**src/rtl/shot_clock_ctrl_pkg.sv**
```systemverilog
// Shared definitions for the shot-clock controller: state encoding, possession
// constants, default parameter values and the tally saturating increment.
package shot_clock_ctrl_pkg;

    typedef enum logic [1:0] {
        ST_IDLE  = 2'd0,
        ST_RUN   = 2'd1,
        ST_PAUSE = 2'd2,
        ST_BUZZ  = 2'd3
    } state_e;

    localparam logic POSS_A = 1'b0;
    localparam logic POSS_B = 1'b1;

    localparam int DEF_CNT_W       = 4;
    localparam int DEF_SHOT_TIME   = 9;
    localparam int DEF_TICK_DIV    = 10;
    localparam int DEF_BUZZ_CYCLES = 3;

    localparam int TALLY_W = 4;

    function automatic logic [TALLY_W-1:0] tally_sat_inc(input logic [TALLY_W-1:0] v);
        return (v == {TALLY_W{1'b1}}) ? v : v + 1'b1;
    endfunction

endpackage

```
**src/rtl/shot_tick_div.sv**
```systemverilog
// Count-tick prescaler: counts 0..TICK_DIV-1 while enabled, holds otherwise,
// and flags a tick on the cycle it sits at TICK_DIV-1.
module shot_tick_div #(
    parameter int TICK_DIV = 10
) (
    input  logic clk,
    input  logic rst_n,
    input  logic clr,
    input  logic en,
    output logic tick
);

    localparam int PW = (TICK_DIV > 1) ? $clog2(TICK_DIV) : 1;
    localparam logic [PW-1:0] LAST = PW'(TICK_DIV - 1);

    logic [PW-1:0] presc_q;
    logic [PW-1:0] presc_d;

    always_comb begin
        presc_d = presc_q;
        if (clr) begin
            presc_d = '0;
        end else if (en) begin
            presc_d = (presc_q == LAST) ? '0 : presc_q + 1'b1;
        end
    end

    assign tick = en && (presc_q == LAST);

    always_ff @(posedge clk or negedge rst_n) begin
        if (!rst_n) begin
            presc_q <= '0;
        end else begin
            presc_q <= presc_d;
        end
    end

endmodule

```
**src/rtl/shot_clock_ctrl.sv**
```systemverilog
// Shot-clock controller: possession arbitration, count-down/reload and buzzer.
// Optional per-team shot tallies are enabled with SHOT_CLOCK_CTRL_TALLY_EN.
module shot_clock_ctrl
    import shot_clock_ctrl_pkg::*;
#(
    parameter int CNT_W       = DEF_CNT_W,
    parameter int SHOT_TIME   = DEF_SHOT_TIME,
    parameter int TICK_DIV    = DEF_TICK_DIV,
    parameter int BUZZ_CYCLES = DEF_BUZZ_CYCLES
) (
    input  logic             clk,
    input  logic             rst_n,
    input  logic             start,
    input  logic             stop,
    input  logic             pause,
    input  logic             shoot_a,
    input  logic             shoot_b,
    output logic [CNT_W-1:0] count,
    output logic             buzz,
    output logic             poss,
    output logic             shot_ack,
`ifdef SHOT_CLOCK_CTRL_TALLY_EN
    output logic [TALLY_W-1:0] tally_a,
    output logic [TALLY_W-1:0] tally_b,
`endif
    output logic             running
);

    localparam logic [CNT_W-1:0] RELOAD = CNT_W'(SHOT_TIME);
    localparam logic [CNT_W-1:0] ONE    = CNT_W'(1);
    localparam int BW = (BUZZ_CYCLES > 1) ? $clog2(BUZZ_CYCLES) : 1;
    localparam logic [BW-1:0] BUZZ_LAST = BW'(BUZZ_CYCLES - 1);

    state_e           state_q, state_d;
    logic [CNT_W-1:0] count_q, count_d;
    logic [BW-1:0]    bcnt_q, bcnt_d;
    logic             buzz_q, buzz_d;
    logic             poss_q, poss_d;
    logic             ack_q, ack_d;
    logic             run_q, run_d;
    logic             sa_prev_q, sa_prev_d;
    logic             sb_prev_q, sb_prev_d;
`ifdef SHOT_CLOCK_CTRL_TALLY_EN
    logic [TALLY_W-1:0] tally_a_q, tally_a_d;
    logic [TALLY_W-1:0] tally_b_q, tally_b_d;
`endif

    logic presc_clr;
    logic presc_en;
    logic tick;
    logic rise_a;
    logic rise_b;
    logic accept;

    shot_tick_div #(.TICK_DIV(TICK_DIV)) u_div (
        .clk  (clk),
        .rst_n(rst_n),
        .clr  (presc_clr),
        .en   (presc_en),
        .tick (tick)
    );

    assign rise_a   = shoot_a & ~sa_prev_q;
    assign rise_b   = shoot_b & ~sb_prev_q;
    // Prescaler only advances in RUN when nothing higher-priority freezes it.
    assign presc_en = (state_q == ST_RUN) && !stop && !pause;
    assign accept   = presc_en && ((poss_q == POSS_A) ? rise_a : rise_b);

    always_comb begin
        state_d   = state_q;
        count_d   = count_q;
        bcnt_d    = bcnt_q;
        buzz_d    = buzz_q;
        poss_d    = poss_q;
        ack_d     = 1'b0;
        presc_clr = 1'b0;
        sa_prev_d = (state_q == ST_PAUSE) ? sa_prev_q : shoot_a;
        sb_prev_d = (state_q == ST_PAUSE) ? sb_prev_q : shoot_b;
`ifdef SHOT_CLOCK_CTRL_TALLY_EN
        tally_a_d = tally_a_q;
        tally_b_d = tally_b_q;
`endif
        if (stop) begin
            state_d = ST_IDLE;
            buzz_d  = 1'b0;
        end else begin
            case (state_q)
                ST_IDLE: begin
                    if (start) begin
                        count_d   = RELOAD;
                        presc_clr = 1'b1;
                        state_d   = ST_RUN;
`ifdef SHOT_CLOCK_CTRL_TALLY_EN
                        tally_a_d = '0;
                        tally_b_d = '0;
`endif
                    end
                end
                ST_RUN: begin
                    if (pause) begin
                        state_d = ST_PAUSE;
                    end else if (accept) begin
                        count_d   = RELOAD;
                        presc_clr = 1'b1;
                        poss_d    = ~poss_q;
                        ack_d     = 1'b1;
`ifdef SHOT_CLOCK_CTRL_TALLY_EN
                        if (poss_q == POSS_A) tally_a_d = tally_sat_inc(tally_a_q);
                        else                  tally_b_d = tally_sat_inc(tally_b_q);
`endif
                    end else if (tick && (count_q != '0)) begin
                        count_d = count_q - 1'b1;
                        if (count_q == ONE) begin
                            state_d = ST_BUZZ;
                            buzz_d  = 1'b1;
                            bcnt_d  = '0;
                        end
                    end
                end
                ST_PAUSE: begin
                    if (!pause) state_d = ST_RUN;
                end
                ST_BUZZ: begin
                    if (bcnt_q == BUZZ_LAST) begin
                        buzz_d    = 1'b0;
                        poss_d    = ~poss_q;
                        count_d   = RELOAD;
                        presc_clr = 1'b1;
                        state_d   = ST_RUN;
                    end else begin
                        bcnt_d = bcnt_q + 1'b1;
                    end
                end
                default: state_d = ST_IDLE;
            endcase
        end
        run_d = (state_d == ST_RUN);
    end

    always_ff @(posedge clk or negedge rst_n) begin
        if (!rst_n) begin
            state_q   <= ST_IDLE;
            count_q   <= '0;
            bcnt_q    <= '0;
            buzz_q    <= 1'b0;
            poss_q    <= POSS_A;
            ack_q     <= 1'b0;
            run_q     <= 1'b0;
            sa_prev_q <= 1'b0;
            sb_prev_q <= 1'b0;
`ifdef SHOT_CLOCK_CTRL_TALLY_EN
            tally_a_q <= '0;
            tally_b_q <= '0;
`endif
        end else begin
            state_q   <= state_d;
            count_q   <= count_d;
            bcnt_q    <= bcnt_d;
            buzz_q    <= buzz_d;
            poss_q    <= poss_d;
            ack_q     <= ack_d;
            run_q     <= run_d;
            sa_prev_q <= sa_prev_d;
            sb_prev_q <= sb_prev_d;
`ifdef SHOT_CLOCK_CTRL_TALLY_EN
            tally_a_q <= tally_a_d;
            tally_b_q <= tally_b_d;
`endif
        end
    end

    assign count    = count_q;
    assign buzz     = buzz_q;
    assign poss     = poss_q;
    assign shot_ack = ack_q;
    assign running  = run_q;
`ifdef SHOT_CLOCK_CTRL_TALLY_EN
    assign tally_a  = tally_a_q;
    assign tally_b  = tally_b_q;
`endif

endmodule
```
**config.mk**
```make
export PLATFORM = asap7
export DESIGN_NAME = shot_clock_ctrl
export DESIGN_NICKNAME = d
export VERILOG_FILES = /design/src/rtl/shot_clock_ctrl_pkg.sv /design/src/rtl/shot_tick_div.sv /design/src/rtl/shot_clock_ctrl.sv
export SDC_FILE = /design/constraint.sdc
export NUM_CORES = 1
export LEC_CHECK = 0
export BUFFER_PORTS_ARGS = -buffer_cell BUFx2_ASAP7_75t_R
export CAP_MARGIN = 40
export CORE_MARGIN = 1
export CORE_UTILIZATION = 35
export CORNER = BC
export DETAILED_ROUTE_END_ITERATION = 7
export PLACE_DENSITY_LB_ADDON = 0.25
export SYNTH_ARGS = -nofsm -noshare
export SYNTH_HDL_FRONTEND = slang
export SYNTH_HIERARCHICAL = 1
export SYNTH_MINIMUM_KEEP_SIZE = 0
export SYNTH_SLANG_ARGS = --single-unit
export TNS_END_PERCENT = 20
```
**constraint.sdc**
```tcl
# times in ps, capacitances in fF
create_clock -name clk -period 520 [get_ports clk]
set_clock_uncertainty 20 [all_clocks]
set_input_delay 52 -clock clk [delete_from_list [all_inputs] [get_ports clk]]
set_output_delay 52 -clock clk [all_outputs]
set_load 1 [all_outputs]
```
**asap7_excerpts/config.mk**
```make
# Some lines of asap7/config.mk
# A value set with ?= is a default, which the design's own settings replace.
export DONT_USE_CELLS          = *x1p*_ASAP7* *xp*_ASAP7*
export DONT_USE_CELLS          += SDF* ICG*
export PLACE_DENSITY ?= 0.60
export MIN_ROUTING_LAYER       ?= M2
export MIN_CLK_ROUTING_LAYER   ?= M4
export MAX_ROUTING_LAYER       ?= M7
```
**asap7_excerpts/tech.lef**
```lef
# Some lines of asap7/lef/asap7_tech_1x_201209.lef
LAYER M1
  TYPE ROUTING ;
  DIRECTION VERTICAL ;
  PITCH 0.036 ;
  WIDTH 0.018 ;
END M1
LAYER M2
  TYPE ROUTING ;
  DIRECTION HORIZONTAL ;
  WIDTH 0.018 ;
  PITCH 0.045 0.036 ;
END M2
LAYER M3
  TYPE ROUTING ;
  DIRECTION VERTICAL ;
  PITCH 0.036 ;
  WIDTH 0.018 ;
END M3
LAYER M4
  TYPE ROUTING ;
  DIRECTION HORIZONTAL ;
  PITCH 0.048 ;
  WIDTH 0.024 ;
END M4
LAYER M5
  TYPE ROUTING ;
  DIRECTION VERTICAL ;
  PITCH 0.048 ;
  WIDTH 0.024 ;
END M5
LAYER M6
  TYPE ROUTING ;
  DIRECTION HORIZONTAL ;
  PITCH 0.064 ;
  WIDTH 0.032 ;
END M6
LAYER M7
  TYPE ROUTING ;
  DIRECTION VERTICAL ;
  PITCH 0.064 ;
  WIDTH 0.032 ;
  TYPE ROUTING ;
  DIRECTION VERTICAL ;
END M7
# Some lines of asap7/lef/asap7sc7p5t_28_R_1x_220121a.lef
SITE asap7sc7p5t
  CLASS CORE ;
  SIZE 0.054 BY 0.270 ;
END asap7sc7p5t
```
**asap7_excerpts/setRC.tcl**
```tcl
# Some lines of asap7/setRC.tcl
# Resistance in kohm and capacitance in fF, per um of wire. Final timing uses extracted values instead.
set_layer_rc -layer M2 -resistance 4.62311E-02 -capacitance 1.84542E-01
set_layer_rc -layer M3 -resistance 3.63251E-02 -capacitance 1.53955E-01
set_layer_rc -layer M4 -resistance 2.03083E-02 -capacitance 1.89434E-01
set_layer_rc -layer M5 -resistance 1.93005E-02 -capacitance 1.71593E-01
set_layer_rc -layer M6 -resistance 1.18619E-02 -capacitance 1.76146E-01
set_layer_rc -layer M7 -resistance 1.25311E-02 -capacitance 1.47030E-01
set_wire_rc -signal -resistance 3.23151E-02 -capacitance 1.73323E-01
set_wire_rc -clock -resistance 5.13971E-02 -capacitance 1.44549E-01
```
**asap7_excerpts/cells.lib**
```liberty
/* Parts of the Liberty data used for synthesis and timing (excerpt, values as in the source). It
   holds, for a selection of cell families, the type with the most total area after synthesis of run
   1. Some cells of the worst setup path after layout of run 1 are included. Delay tables are given
   for some arcs of that path. Units and nominal conditions, the same in each file, are given once.
   Everything else is left out. */
/* asap7/lib/NLDM/asap7sc7p5t_AO_RVT_FF_nldm_211120.lib.gz */
library (asap7sc7p5t_AO_RVT_FF_nldm_211120) {
  delay_model : table_lookup;
  capacitive_load_unit (1,ff);
  leakage_power_unit : "1pW";
  time_unit : "1ps";
  voltage_unit : "1V";
  input_threshold_pct_fall : 50;
  input_threshold_pct_rise : 50;
  nom_temperature : 0;
  nom_voltage : 0.77;
  output_threshold_pct_fall : 50;
  output_threshold_pct_rise : 50;
  slew_lower_threshold_pct_fall : 10;
  slew_lower_threshold_pct_rise : 10;
  slew_upper_threshold_pct_fall : 90;
  slew_upper_threshold_pct_rise : 90;
  operating_conditions (PVT_0P77V_0C) {
    process : 1;
    temperature : 0;
    voltage : 0.77;
  }
  cell (AOI21x1_ASAP7_75t_R) {
    area : 0.11664;
    leakage_power () {
      value : 80.7926;
    }
    pin (Y) {
      direction : output;
      function : "(!A1 * !B) + (!A2 * !B)";
    }
    pin (A1) {
      direction : input;
      capacitance : 1.23979;
    }
    pin (A2) {
      direction : input;
      capacitance : 1.08977;
    }
    pin (B) {
      direction : input;
      capacitance : 1.24162;
    }
  }
}
/* asap7/lib/NLDM/asap7sc7p5t_INVBUF_RVT_FF_nldm_220122.lib.gz */
library (asap7sc7p5t_INVBUF_RVT_FF_nldm_211120) {
  lu_table_template (delay_template_7x7_x1) {
    variable_1 : input_net_transition;
    variable_2 : total_output_net_capacitance;
  }
  cell (INVx1_ASAP7_75t_R) {
    area : 0.04374;
    leakage_power () {
      value : 32.6162;
    }
    pin (Y) {
      direction : output;
      function : "!A";
    }
    pin (A) {
      direction : input;
      capacitance : 0.683716;
    }
  }
  cell (INVx2_ASAP7_75t_R) {
    area : 0.05832;
    pin (Y) {
      direction : output;
      function : "!A";
      timing () {
        related_pin : "A";
        timing_sense : negative_unate;
        timing_type : combinational;
        cell_rise (delay_template_7x7_x1) {
          index_1 ("5, 10, 20, 40, 80, 160, 320");
          index_2 ("1.44, 2.88, 5.76, 11.52, 23.04, 46.08, 92.16");
          values ( \
            "4.89116, 6.83512, 10.7036, 18.2808, 33.4802, 63.7118, 124.294", \
            "6.27745, 8.52927, 12.3304, 19.9639, 35.1223, 65.3697, 125.889", \
            "8.25895, 11.2629, 15.8389, 23.4689, 38.5453, 68.7406, 129.233", \
            "10.978, 14.9511, 21.1601, 30.3434, 45.7047, 75.9444, 136.188", \
            "14.7425, 20.1642, 28.4331, 40.8575, 59.4439, 89.9515, 150.031", \
            "20.3441, 27.3995, 38.5863, 55.3843, 80.322, 117.479, 178.268", \
            "28.7247, 38.2065, 52.6754, 75.2637, 109.333, 159.068, 234.122" \
          );
        }
      }
    }
    pin (A) {
      direction : input;
      capacitance : 1.32045;
    }
  }
}
/* asap7/lib/NLDM/asap7sc7p5t_SIMPLE_RVT_FF_nldm_211120.lib.gz */
library (asap7sc7p5t_SIMPLE_RVT_FF_nldm_250407) {
  lu_table_template (delay_template_7x7) {
    variable_1 : input_net_transition;
    variable_2 : total_output_net_capacitance;
  }
  cell (AND4x1_ASAP7_75t_R) {
    area : 0.10206;
    pin (Y) {
      direction : output;
      function : "(A * B * C * D)";
      timing () {
        related_pin : "A";
        timing_sense : positive_unate;
        timing_type : combinational;
        cell_rise (delay_template_7x7) {
          index_1 ("5, 10, 20, 40, 80, 160, 320");
          index_2 ("0.72, 1.44, 2.88, 5.76, 11.52, 23.04, 46.08");
          values ( \
            "19.0343, 21.9196, 26.763, 35.1599, 50.6907, 81.0058, 141.408", \
            "20.1919, 23.0759, 27.9072, 36.3079, 51.8426, 82.1656, 142.56", \
            "22.7831, 25.654, 30.4707, 38.8797, 54.4157, 84.7502, 145.151", \
            "26.5672, 29.4923, 34.4487, 42.9974, 58.6001, 88.9564, 149.341", \
            "32.1184, 34.9977, 39.8546, 48.3928, 64.3509, 94.8272, 155.25", \
            "40.0788, 43.1041, 48.04, 56.4887, 72.2056, 102.867, 163.706", \
            "51.695, 55.0358, 60.1976, 68.893, 84.6204, 115.229, 175.99" \
          );
        }
      }
    }
    pin (A) {
      direction : input;
      capacitance : 0.65759;
    }
    pin (B) {
      direction : input;
      capacitance : 0.613859;
    }
    pin (C) {
      direction : input;
      capacitance : 0.612111;
    }
    pin (D) {
      direction : input;
      capacitance : 0.630056;
    }
  }
  cell (NOR2x1_ASAP7_75t_R) {
    area : 0.08748;
    cell_leakage_power : 45.8729;
    leakage_power () {
      value : 45.8729;
    }
    pin (Y) {
      direction : output;
      function : "(!A * !B)";
    }
    pin (A) {
      direction : input;
      capacitance : 1.08944;
    }
    pin (B) {
      direction : input;
      capacitance : 1.10419;
    }
  }
}
/* asap7/lib/NLDM/asap7sc7p5t_SEQ_RVT_FF_nldm_220123.lib */
library (asap7sc7p5t_SEQ_RVT_FF_nldm_220123) {
  lu_table_template (delay_template_7x7) {
    variable_1 : input_net_transition;
    variable_2 : total_output_net_capacitance;
  }
  cell (DFFASRHQNx1_ASAP7_75t_R) {
    area : 0.37908;
    leakage_power () {
      value : 190.671;
    }
    pin (QN) {
      direction : output;
      function : "IQN";
      timing () {
        related_pin : "CLK";
        timing_sense : non_unate;
        timing_type : rising_edge;
        cell_fall (delay_template_7x7) {
          index_1 ("5, 10, 20, 40, 80, 160, 320");
          index_2 ("0.72, 1.44, 2.88, 5.76, 11.52, 23.04, 46.08");
          values ( \
            "36.5224, 40.4407, 46.7566, 56.3899, 71.9257, 99.6584, 153.253", \
            "38.0546, 41.9779, 48.2945, 57.9249, 73.4601, 101.169, 154.744", \
            "40.8568, 44.7739, 51.0991, 60.73, 76.2625, 103.966, 157.508", \
            "45.0069, 48.9207, 55.2367, 64.8754, 80.4174, 108.155, 161.747", \
            "50.5199, 54.4289, 60.7485, 70.3828, 85.9414, 113.695, 167.257", \
            "57.7569, 61.6462, 67.9493, 77.5765, 93.1119, 120.851, 174.49", \
            "66.8251, 70.6945, 76.9778, 86.5942, 102.135, 129.85, 183.41" \
          );
        }
      }
    }
    pin (CLK) {
      direction : input;
      capacitance : 0.503152;
    }
    pin (D) {
      direction : input;
      capacitance : 0.623429;
    }
    pin (RESETN) {
      direction : input;
      capacitance : 0.802909;
    }
    pin (SETN) {
      direction : input;
      capacitance : 1.16446;
    }
    ff (IQN,IQNN) {
      clear : "!SETN";
      clocked_on : "CLK";
      next_state : "!D";
      preset : "!RESETN";
    }
  }
}
```
# The excerpt's cells in the synthesized netlist of run 1
synth_cells_by_type:
  columns: ["lib_cell", "n", "area_um2"]
  rows:
  - ["DFFASRHQNx1", 18, 6.823]
  - ["AOI21x1", 7, 0.816]
  - ["INVx1", 17, 0.744]
  - ["NOR2x1", 7, 0.612]
  - ["AND4x1", 2, 0.204]
  - ["INVx2", 2, 0.117]
  - ["types not in the excerpt (26)", 66, 6.838]
  - ["total", 119, 16.155]

# Worst setup path after layout of run 1, arc by arc
# Extracted parasitics: loads include the wires, and delays are computed at the effective capacitance, not at the whole load.
layout_path_start:
  path_type: "register to register"
  launch_clock_arrival_ps: 32.9
layout_arcs:
  columns: ["lib_cell", "arc", "edges", "input_wire_delay_ps", "input_slew_ps", "load_cap_fF", "arc_delay_ps", "t_out_ps"]
  rows:
  - ["DFFASRHQNx1", "CLK -> QN", "rise -> fall", 0.0, 23.7, 6.91, 63.9, 96.8]
  - ["INVx2", "A -> Y", "fall -> rise", 1.1, 48.4, 4.05, 18.6, 116.6]
  - ["AND4x1", "A -> Y", "rise -> rise", 0.1, 23.9, 7.67, 44.4, 161.1]
  - ["INVx2", "A -> Y", "rise -> fall", 0.8, 52.8, 2.75, 13.2, 175.1]
  - ["NOR2x1", "B -> Y", "fall -> rise", 0.2, 17.4, 3.25, 16.4, 191.7]
  - ["AND4x1", "D -> Y", "rise -> rise", 0.1, 25.8, 1.58, 26.9, 218.8]
  - ["INVx1", "A -> Y", "rise -> fall", 0.1, 16.2, 3.33, 14.2, 233.0]
  - ["AOI21x1", "B -> Y", "fall -> rise", 0.3, 20.2, 2.49, 16.8, 250.1]
  - ["AND5x1", "D -> Y", "rise -> rise", 0.2, 23.5, 1.52, 33.6, 283.9]
  - ["OA22x2", "A2 -> Y", "rise -> rise", 0.1, 17.1, 0.82, 18.5, 302.5]
layout_path_end:
  arrival_ps: 302.6
  t_required_ps: 521.5
  path_slack_ps: 218.9

==> results.toml, run 1 <==
[clock_network]
cts_sinks = 18
cts_buffer_depth = 2
cts_tree = "built"
cts-root-buf = "BUFx2"
cts_resized = 0
numCtsBuffers = 3
cts_setup_buffers = 0
clk_latency_ps = 33
htreeDepth = 1
clk_pin_slew_ps = 24
holdBufCountCts = 0

[floorplanning]
pin_count = 15
die-area_um2 = 77.3
die_h_um = 8.79
rows = 24
core_region_area_um2 = 43.7
start_util_pct = 36.9
die_w_um = 8.79

[setup_path]
slowest_delay_ps = 64
crit_type = "flop to flop"
cp_top_family = "simple AND/OR/NAND/NOR gates"
endpoint_kind = "flop"
cp_slowest_cell = "DFFASRHQNx1"
path_buf_inv = 3
rr_worst_depth = 9
cp.arrival_ps = 303
rrSetupSlack_ps = 219
crit_fanout = 7
critPathRequiredTime_ps = 522
worstSetupStartpointType = "flop"
r2r_start = "state_q[0]"
crit_chain = "INVx2 -> AND4x1 -> INVx2 -> NOR2x1 -> AND4x1 -> INVx1 -> AOI21x1 -> AND5x1 -> OA22x2"
r2r_end = "count[2]"

[sta]
setup_tns_ps = 0
fin_ws_ps = 219
max_freq_mhz = 3320
rsz0062_at_grt = "no"
drv_slew = 0
slew_headroom_pct = 81.5
hold_viol = 0
finalSetupViolCount = 0
finalCriticalPeriod_ps = 301
worst_pin_slew_ps = 59.1
fin_crit_sh_pct = 57.9

[place]
pre_cts_ws_ps = 219
globalplace.congestion = 0.486
place_hpwl_um = 230
portBuffers = 14
placed_cell_area_um2 = 18.7

[power_and_ir_drop]
power.leakage_nw = 9.28
power_density_nw_per_um2 = 7140
peakVddDrop_v = 0.00147

[route]
drt_iter0_drc = 33
vias = 1144
route.m3.wl_um = 151
m2_length_um = 113
viasPerCell = 5.87
drt_first_pass_iters = 2
ant_nets = 0
wire_per_inst_um = 1.50
wl_m4_um = 16
route.detailed.drc = 0
routed_wl_um = 292

[global_routing]
grt_usage_pct = 5.00
grt_pass1_wl_um = 498
grt_pass1_vias = 1103
grt_overflow_total = 0
grt_max_degree = 19

[final_layout]
final.fill_count = 249
drive_gt1_share_pct = 29.3
diodes = 0
finish.net_count = 155
final_cell_mix = "18 x DFFASRHQNx1, 18 x TIEHIx1, 17 x INVx1, 17 x BUFx2"
areaGrowthSynthToFinish_pct = 18.0
final_area_um2 = 19.1

[logic_synthesis]
synth_warnings = 33
syn_area_per_cell_um2 = 0.136
synth_ff_type = "DFFASRHQNx1"
ys_seq_area_share_pct = 42.2
yosys_register_bits = 18
synth-async-reset-ratio_pct = 100
syn_area_um2 = 16.2
ys_types = 32
synthCells = 119
synth.area.top_cells = "DFFASRHQNx1 42%, AOI21x1 5.1%, INVx1 4.6%"
yosys.area.top_type = "DFFASRHQNx1"
synth_top_area_share_pct = 42.2

[min_path]
hold_class = "primary input to async pin"

[outcome]
status = "complete, no violations"

[run]
cap_violations = 0
[kinds of logic (layout without fill, tap and decap cells)]
logic type      Yosys count  in the layout  share of synthesized area, %
compound gates           32             32                          22.1
xor+xnor                  3              3                          3.16
buf+inv                  26             38                          9.57
flops                    18             18                          42.2
other cells               2             18                         0.542
simple gates             38             38                          22.4
[cells in the mapped netlist (3+ instances only)]
library cell	number
OA211x2	5
INVx1	17
NAND2x1	6
OAI21x1	4
AND2x2	5
OR4x1	4
AND3x1	5
AOI21x1	7
AO21x1	7
OA21x2	3
DFFASRHQNx1	18
NOR2x1	7
[worst max-delay path by stage]
stage / from / end / depth (start not counted)
finish: state_q[0] / count[2] / 9
detailed placement: stop / buzz / 10
floorplan: stop / count[2] / 11
global placement: stop / buzz / 10
global route: state_q[0] / count[2] / 9
CTS: state_q[0] / count[2] / 9
[sequential cells by signal, summed over array words and instances, names as in the netlist]
signal         flops
u_div/presc_q      4
count              4
running            1
bcnt_q             2
sa_prev_q          1
buzz               1
poss               1
sb_prev_q          1
state_q            2
shot_ack           1
[cell type report]
type / count / area (um^2) / share of cell area (%)
Clock buffer: 4 / 0.394 / 2.07
Timing Repair Buffer: 14 / 1.02 / 5.36
Multi-Input combinational cell: 73 / 7.70 / 40.4
Tie cell: 18 / 0.787 / 4.13
Sequential cell: 18 / 6.82 / 35.8
Inverter: 20 / 0.933 / 4.90
Tap cell: 48 / 1.40 / 7.35
[per-stage QoR]
| stage | total power [mW] | util [%] | hold WS, ps | cells |
|---|---|---|---|---|
| floorplan | 0.0972 | - | 15.1 | 135 |
| CTS | 0.136 | 43.6 | 2.39 | 195 |
| global route | 0.141 | 43.6 | 0.787 | 195 |
| detailed placement | 0.104 | 42.7 | 22.7 | 191 |
| finish | 0.136 | 43.6 | 1.91 | 195 |
| global placement | 0.103 | 42.7 | 22.1 | 191 |
[power breakdown]
part	internal (mW)	switching [mW]
sequential	0.0502	0.0121
clock	0.0165	0.0167
combinational	0.0200	0.0206
[layer usage]
metal | part of all wire (%) | vias up | global-route usage [%]
M1 | - | 432 | -
M2 | 39 | 649 | 10.4
M3 | 52 | 51 | 10.4
M4 | 5.5 | 12 | 1.29
M5 | 3.4 | 0 | 2.13
M6 | 0 | 0 | 0
M7 | 0 | - | 0
No activity file was read; power rests on OpenSTA's default activity.
==> inputs of run 2 (changes only) <==
==> constraint.sdc (replaced) <==
# times in ps, capacitances in fF
create_clock -name clk -period 300 [get_ports clk]
set_clock_uncertainty 20 [all_clocks]
set_input_delay 30 -clock clk [delete_from_list [all_inputs] [get_ports clk]]
set_output_delay 30 -clock clk [all_outputs]
set_load 1 [all_outputs]
==> run 2 against run 1 <==
Compared with the run above:
- routed wire length grew 1.4%
- non-clock buffer count increased by 9
- clock power grew 23%
- via count is 2.4% higher
- cell count up 4.1%
- register-to-register slack got worse by 180 ps
- global-route usage unchanged
- combinational power grew 85%
- power up 64%
- sequential share of layout area is 0.96 points lower
- core utilization grew 1.2 points
- flip-flop and latch count unchanged
==> results.toml, run 2 (synthesized netlist as in run 1, its figures left out) <==
[outcome]
status = "complete, no violations"

[floorplanning]
die-area_um2 = 77.3
pin_count = 15
die_w_um = 8.79
rows = 24
core_region_area_um2 = 43.7
die_h_um = 8.79
start_util_pct = 36.9

[global_routing]
grt_pass1_wl_um = 486
grt_overflow_total = 0
grt_pass1_vias = 1120
grt_usage_pct = 5.00
grt_max_degree = 19

[sta]
worst_pin_slew_ps = 57.9
setup_tns_ps = 0
finalSetupViolCount = 0
finalCriticalPeriod_ps = 260
hold_viol = 0
drv_slew = 0
fin_crit_sh_pct = 86.6
slew_headroom_pct = 81.9
rsz0062_at_grt = "no"
holdWs_ps = 0.574
max_freq_mhz = 3850

[min_path]
hold_path_end = "sb_prev_q"
min_delay_path_depth = 3
worstHoldStart = "shoot_b"
hold_class = "primary input to flop"

[clock_network]
clk_latency_ps = 33
cts-root-buf = "BUFx2"
cts_buffer_depth = 2
cts_sinks = 18
htreeDepth = 1
cts_resized = 0
cts_setup_buffers = 0
holdBufCountCts = 6
numCtsBuffers = 3
cts_tree = "built"
clk_pin_slew_ps = 22

[setup_path]
worstSetupStartpointType = "flop"
rrSetupSlack_ps = 40
crit_type = "flop to flop"
cp.arrival_ps = 260
crit_fanout = 5
endpoint_kind = "flop"
rr_worst_depth = 9
critPathRequiredTime_ps = 301
r2r_end = "count[2]"
r2r_start = "state_q[0]"

[power_and_ir_drop]
switching_share_pct = 38.1
peakVddDrop_v = 0.00154
power_density_nw_per_um2 = 11400
power.leakage_nw = 9.70
power_frac_seq_pct = 47.8
internal-power_uw = 138
power.clock.fraction_pct = 18.4
p_comb_share_pct = 33.8
power.net_switching_uw = 84.8

[route]
vias = 1171
viasPerCell = 5.77
drt_iter0_drc = 35
route.detailed.drc = 0
wire_per_inst_um = 1.46
drt_first_pass_iters = 2
routed_wl_um = 296
ant_nets = 0

[final_layout]
finish.net_count = 164
final_common_cell = "BUFx2"
diodes = 0
final_area_um2 = 19.6
postLayoutCoreUtil_pct = 44.8
drive_gt1_share_pct = 32.9
final_cell_mix = "23 x BUFx2, 18 x DFFASRHQNx1, 18 x TIEHIx1"
areaGrowthSynthToFinish_pct = 21.2

[place]
place_hpwl_um = 237
portBuffers = 14
placed_cell_area_um2 = 18.9
globalplace.congestion = 0.507

[run]
cap_violations = 0
==> run 2: cell count changes in the layout (fill, tap and decap cells not counted) <==
| cell | previous run | this run |
|---|---|---|
| BUFx2 | 17 | 23 |
| BUFx3 | 0 | 3 |
| BUFx8 | 1 | 0 |
==> run 2: layout make-up <==
cell class                      instances  area (um^2)
Multi-Input combinational cell         73         7.70
Tie cell                               18        0.787
Sequential cell                        18         6.82
Clock buffer                            3        0.219
Inverter                               20        0.933
Tap cell                               48         1.40
Fill cell                             239         24.2
Timing Repair Buffer                   23         1.72
==> run 2: critical path, cell delays in order, from the launching register on <==
cell	delay [ps]
DFFASRHQNx1	49
INVx2	14
AND4x1	28
INVx2	9
NOR2x1	15
AND4x1	27
INVx1	14
AOI21x1	17
AND5x1	34
OA22x2	18
==> run 2: routing by layer <==
metal	part of all wire [%]	wire length [um]	track usage (%)	vias to the layer above
M2	39	115	10.4	657
M4	6.8	20	1.66	13
M5	3.0	9	1.96	0
M3	51	152	10.3	51
M6	0	0	0	0
M1	-	-	-	450
M7	0	0	0	-
==> run 2: how the worst max path moves through the flow <==
stage / cells past startpoint / start / to / slack [ps]
after floorplan: 11 / state_q[0] / count[2] / 34
after global placement: 10 / stop / count[2] / 45
after global routing: 9 / state_q[0] / count[2] / 36
final: 9 / state_q[0] / count[2] / 40
after detailed placement: 10 / stop / count[2] / 42
after CTS: 9 / state_q[0] / count[2] / 42
==> run 2: power groups by stage <==
stage | clock [mW] | sequential (mW) | combinational, mW
6_report | 0.0410 | 0.106 | 0.0753
5_1_grt | 0.0437 | 0.107 | 0.0785
4_1_cts | 0.0418 | 0.106 | 0.0752
3_5_place_dp | 0 | 0.108 | 0.0731
3_3_place_gp | 0 | 0.108 | 0.0728
2_1_floorplan | 0 | 0.103 | 0.0660
==> run 2: per-stage QoR <==
stage	cells	power [mW]	setup WS, ps
finish	203	0.223	40.3
floorplan	135	0.169	33.8
CTS	203	0.223	42.4
detailed placement	194	0.182	42.4
global route	203	0.229	35.9
global placement	194	0.181	45.1
==> inputs of run 3 (changes only) <==
==> constraint.sdc (replaced) <==
# times in ps, capacitances in fF
create_clock -name clk -period 270 [get_ports clk]
set_clock_uncertainty 20 [all_clocks]
set_input_delay 27 -clock clk [delete_from_list [all_inputs] [get_ports clk]]
set_output_delay 27 -clock clk [all_outputs]
set_load 1 [all_outputs]
==> run 3 against run 2 <==
Compared with the run above:
- power increased by 11%
- critical path depth unchanged
- first-iteration DRC count down 23%
- highest routed layer unchanged
- critical path type unchanged
- largest cell class unchanged
- global-route usage down 0.23 points
- clock-buffer cell count is the same
==> results.toml, run 3 (synthesized netlist as in run 1, its figures left out) <==
[outcome]
status = "complete, no violations"

[route]
drt_iter0_drc = 27
drt_first_pass_iters = 3
wire_per_inst_um = 1.39
routed_wl_um = 284
viasPerCell = 5.61
vias = 1151
ant_nets = 0
route.detailed.drc = 0

[power_and_ir_drop]
power.leakage_nw = 9.79
peakVddDrop_v = 0.00201
power_density_nw_per_um2 = 12500

[setup_path]
cp.arrival_ps = 257
cp_slowest_cell = "DFFASRHQNx1"
crit_start = "state_q[0]"
crit_chain = "INVx2 -> AND4x1 -> INVx2 -> NOR2x1 -> AND4x1 -> INVx1 -> AOI21x1 -> AND5x1 -> OA22x2"
r2r_end = "count[2]"
cp_top_family = "simple AND/OR/NAND/NOR gates"
endpoint_kind = "flop"
path_buf_inv = 3
slowest_delay_ps = 48
critPathRequiredTime_ps = 270
crit_type = "flop to flop"
crit_fanout = 5
cp.depth = 9
rr_worst_depth = 9
worstSetupStartpointType = "flop"
r2r_start = "state_q[0]"
rrSetupSlack_ps = 13

[min_path]
hold_class = "primary input to async pin"

[sta]
slew_headroom_pct = 82.3
drv_slew = 0
rsz0062_at_grt = "no"
finalCriticalPeriod_ps = 257
hold_viol = 0
setup_tns_ps = 0
max_freq_mhz = 3890
holdWs_ps = 1.23
finalSetupViolCount = 0
worst_pin_slew_ps = 56.8
fin_crit_sh_pct = 95.1

[clock_network]
cts_sinks = 18
htreeDepth = 1
cts_tree = "built"
cts_resized = 0
cts_buffer_depth = 2
clk_pin_slew_ps = 21
clk_latency_ps = 33
numCtsBuffers = 3
cts-root-buf = "BUFx2"

[floorplanning]
die_h_um = 8.79
die-area_um2 = 77.3
core_region_area_um2 = 43.7
start_util_pct = 36.9
die_w_um = 8.79
rows = 24
pin_count = 15

[final_layout]
layoutNonFillerInstCount = 205
final_common_cell = "BUFx2"
postLayoutCoreUtil_pct = 45.1
final_area_um2 = 19.7
final.fill_count = 239
diodes = 0
finish.net_count = 166
final_cell_mix = "25 x BUFx2, 18 x DFFASRHQNx1, 18 x TIEHIx1"
drive_gt1_share_pct = 33.8
areaGrowthSynthToFinish_pct = 22.1

[global_routing]
grt_max_degree = 19
grt_overflow_total = 0
grt_pass1_vias = 1090
grt_pass1_wl_um = 465
grt_usage_pct = 4.77

[place]
portBuffers = 14
globalplace.congestion = 0.489
place_hpwl_um = 230
dp_cells = 194
placed_cell_area_um2 = 18.9

[run]
cap_violations = 0
run 3: cell count changes in the layout (fill, tap and decap cells not counted):
cell / previous run / this run
BUFx2: 23 / 25
run 3: repair_timing:
item | in CTS | in global routing
hold buffers | 8 | 0
setup buffers | 0 | 0
endpoints found under the setup margin | 0 | 0
hold endpoints to repair | 22 | 0
run 3: final cells by class:
class	instances	area [um^2]	share of cell area [%]
Clock buffer	3	0.219	1.11
Multi-Input combinational cell	73	7.70	39.0
Sequential cell	18	6.82	34.6
Tie cell	18	0.787	3.99
Inverter	20	0.933	4.73
Timing Repair Buffer	25	1.87	9.46
Tap cell	48	1.40	7.10
run 3: power by group:
part | internal (mW) | switching, mW
Combinational | 0.0418 | 0.0418
Clock | 0.0152 | 0.0294
Sequential | 0.0967 | 0.0213
run 3: worst max-delay path by stage:
stage                           to  slack [ps]
after floorplan           count[2]           4
after global placement        buzz          18
after detailed placement      buzz          16
after CTS                 count[2]          14
after global routing      count[2]           7
final                     count[2]          13
run 3: layer usage:
layer	share of wire [%]	global-route usage (%)	up-vias	wire length (um)
M1	-	-	454	-
M5	3.2	1.96	0	9
M7	0	0	-	0
M2	39	9.91	630	110
M6	0	0	0	0
M4	6.7	1.39	12	19
M3	51	9.89	55	144
run 3: tightest hold or removal path, cell delays in order:
cell and delay [ps]:
BUFx2 10, BUFx2 11, BUFx2 31
run 3: metrics by stage:
step	setup slack (ps)	power, mW
after floorplan	3.81	0.187
after global placement	17.8	0.200
after detailed placement	15.8	0.201
after CTS	14.2	0.248
after global routing	6.99	0.255
final	13.1	0.246
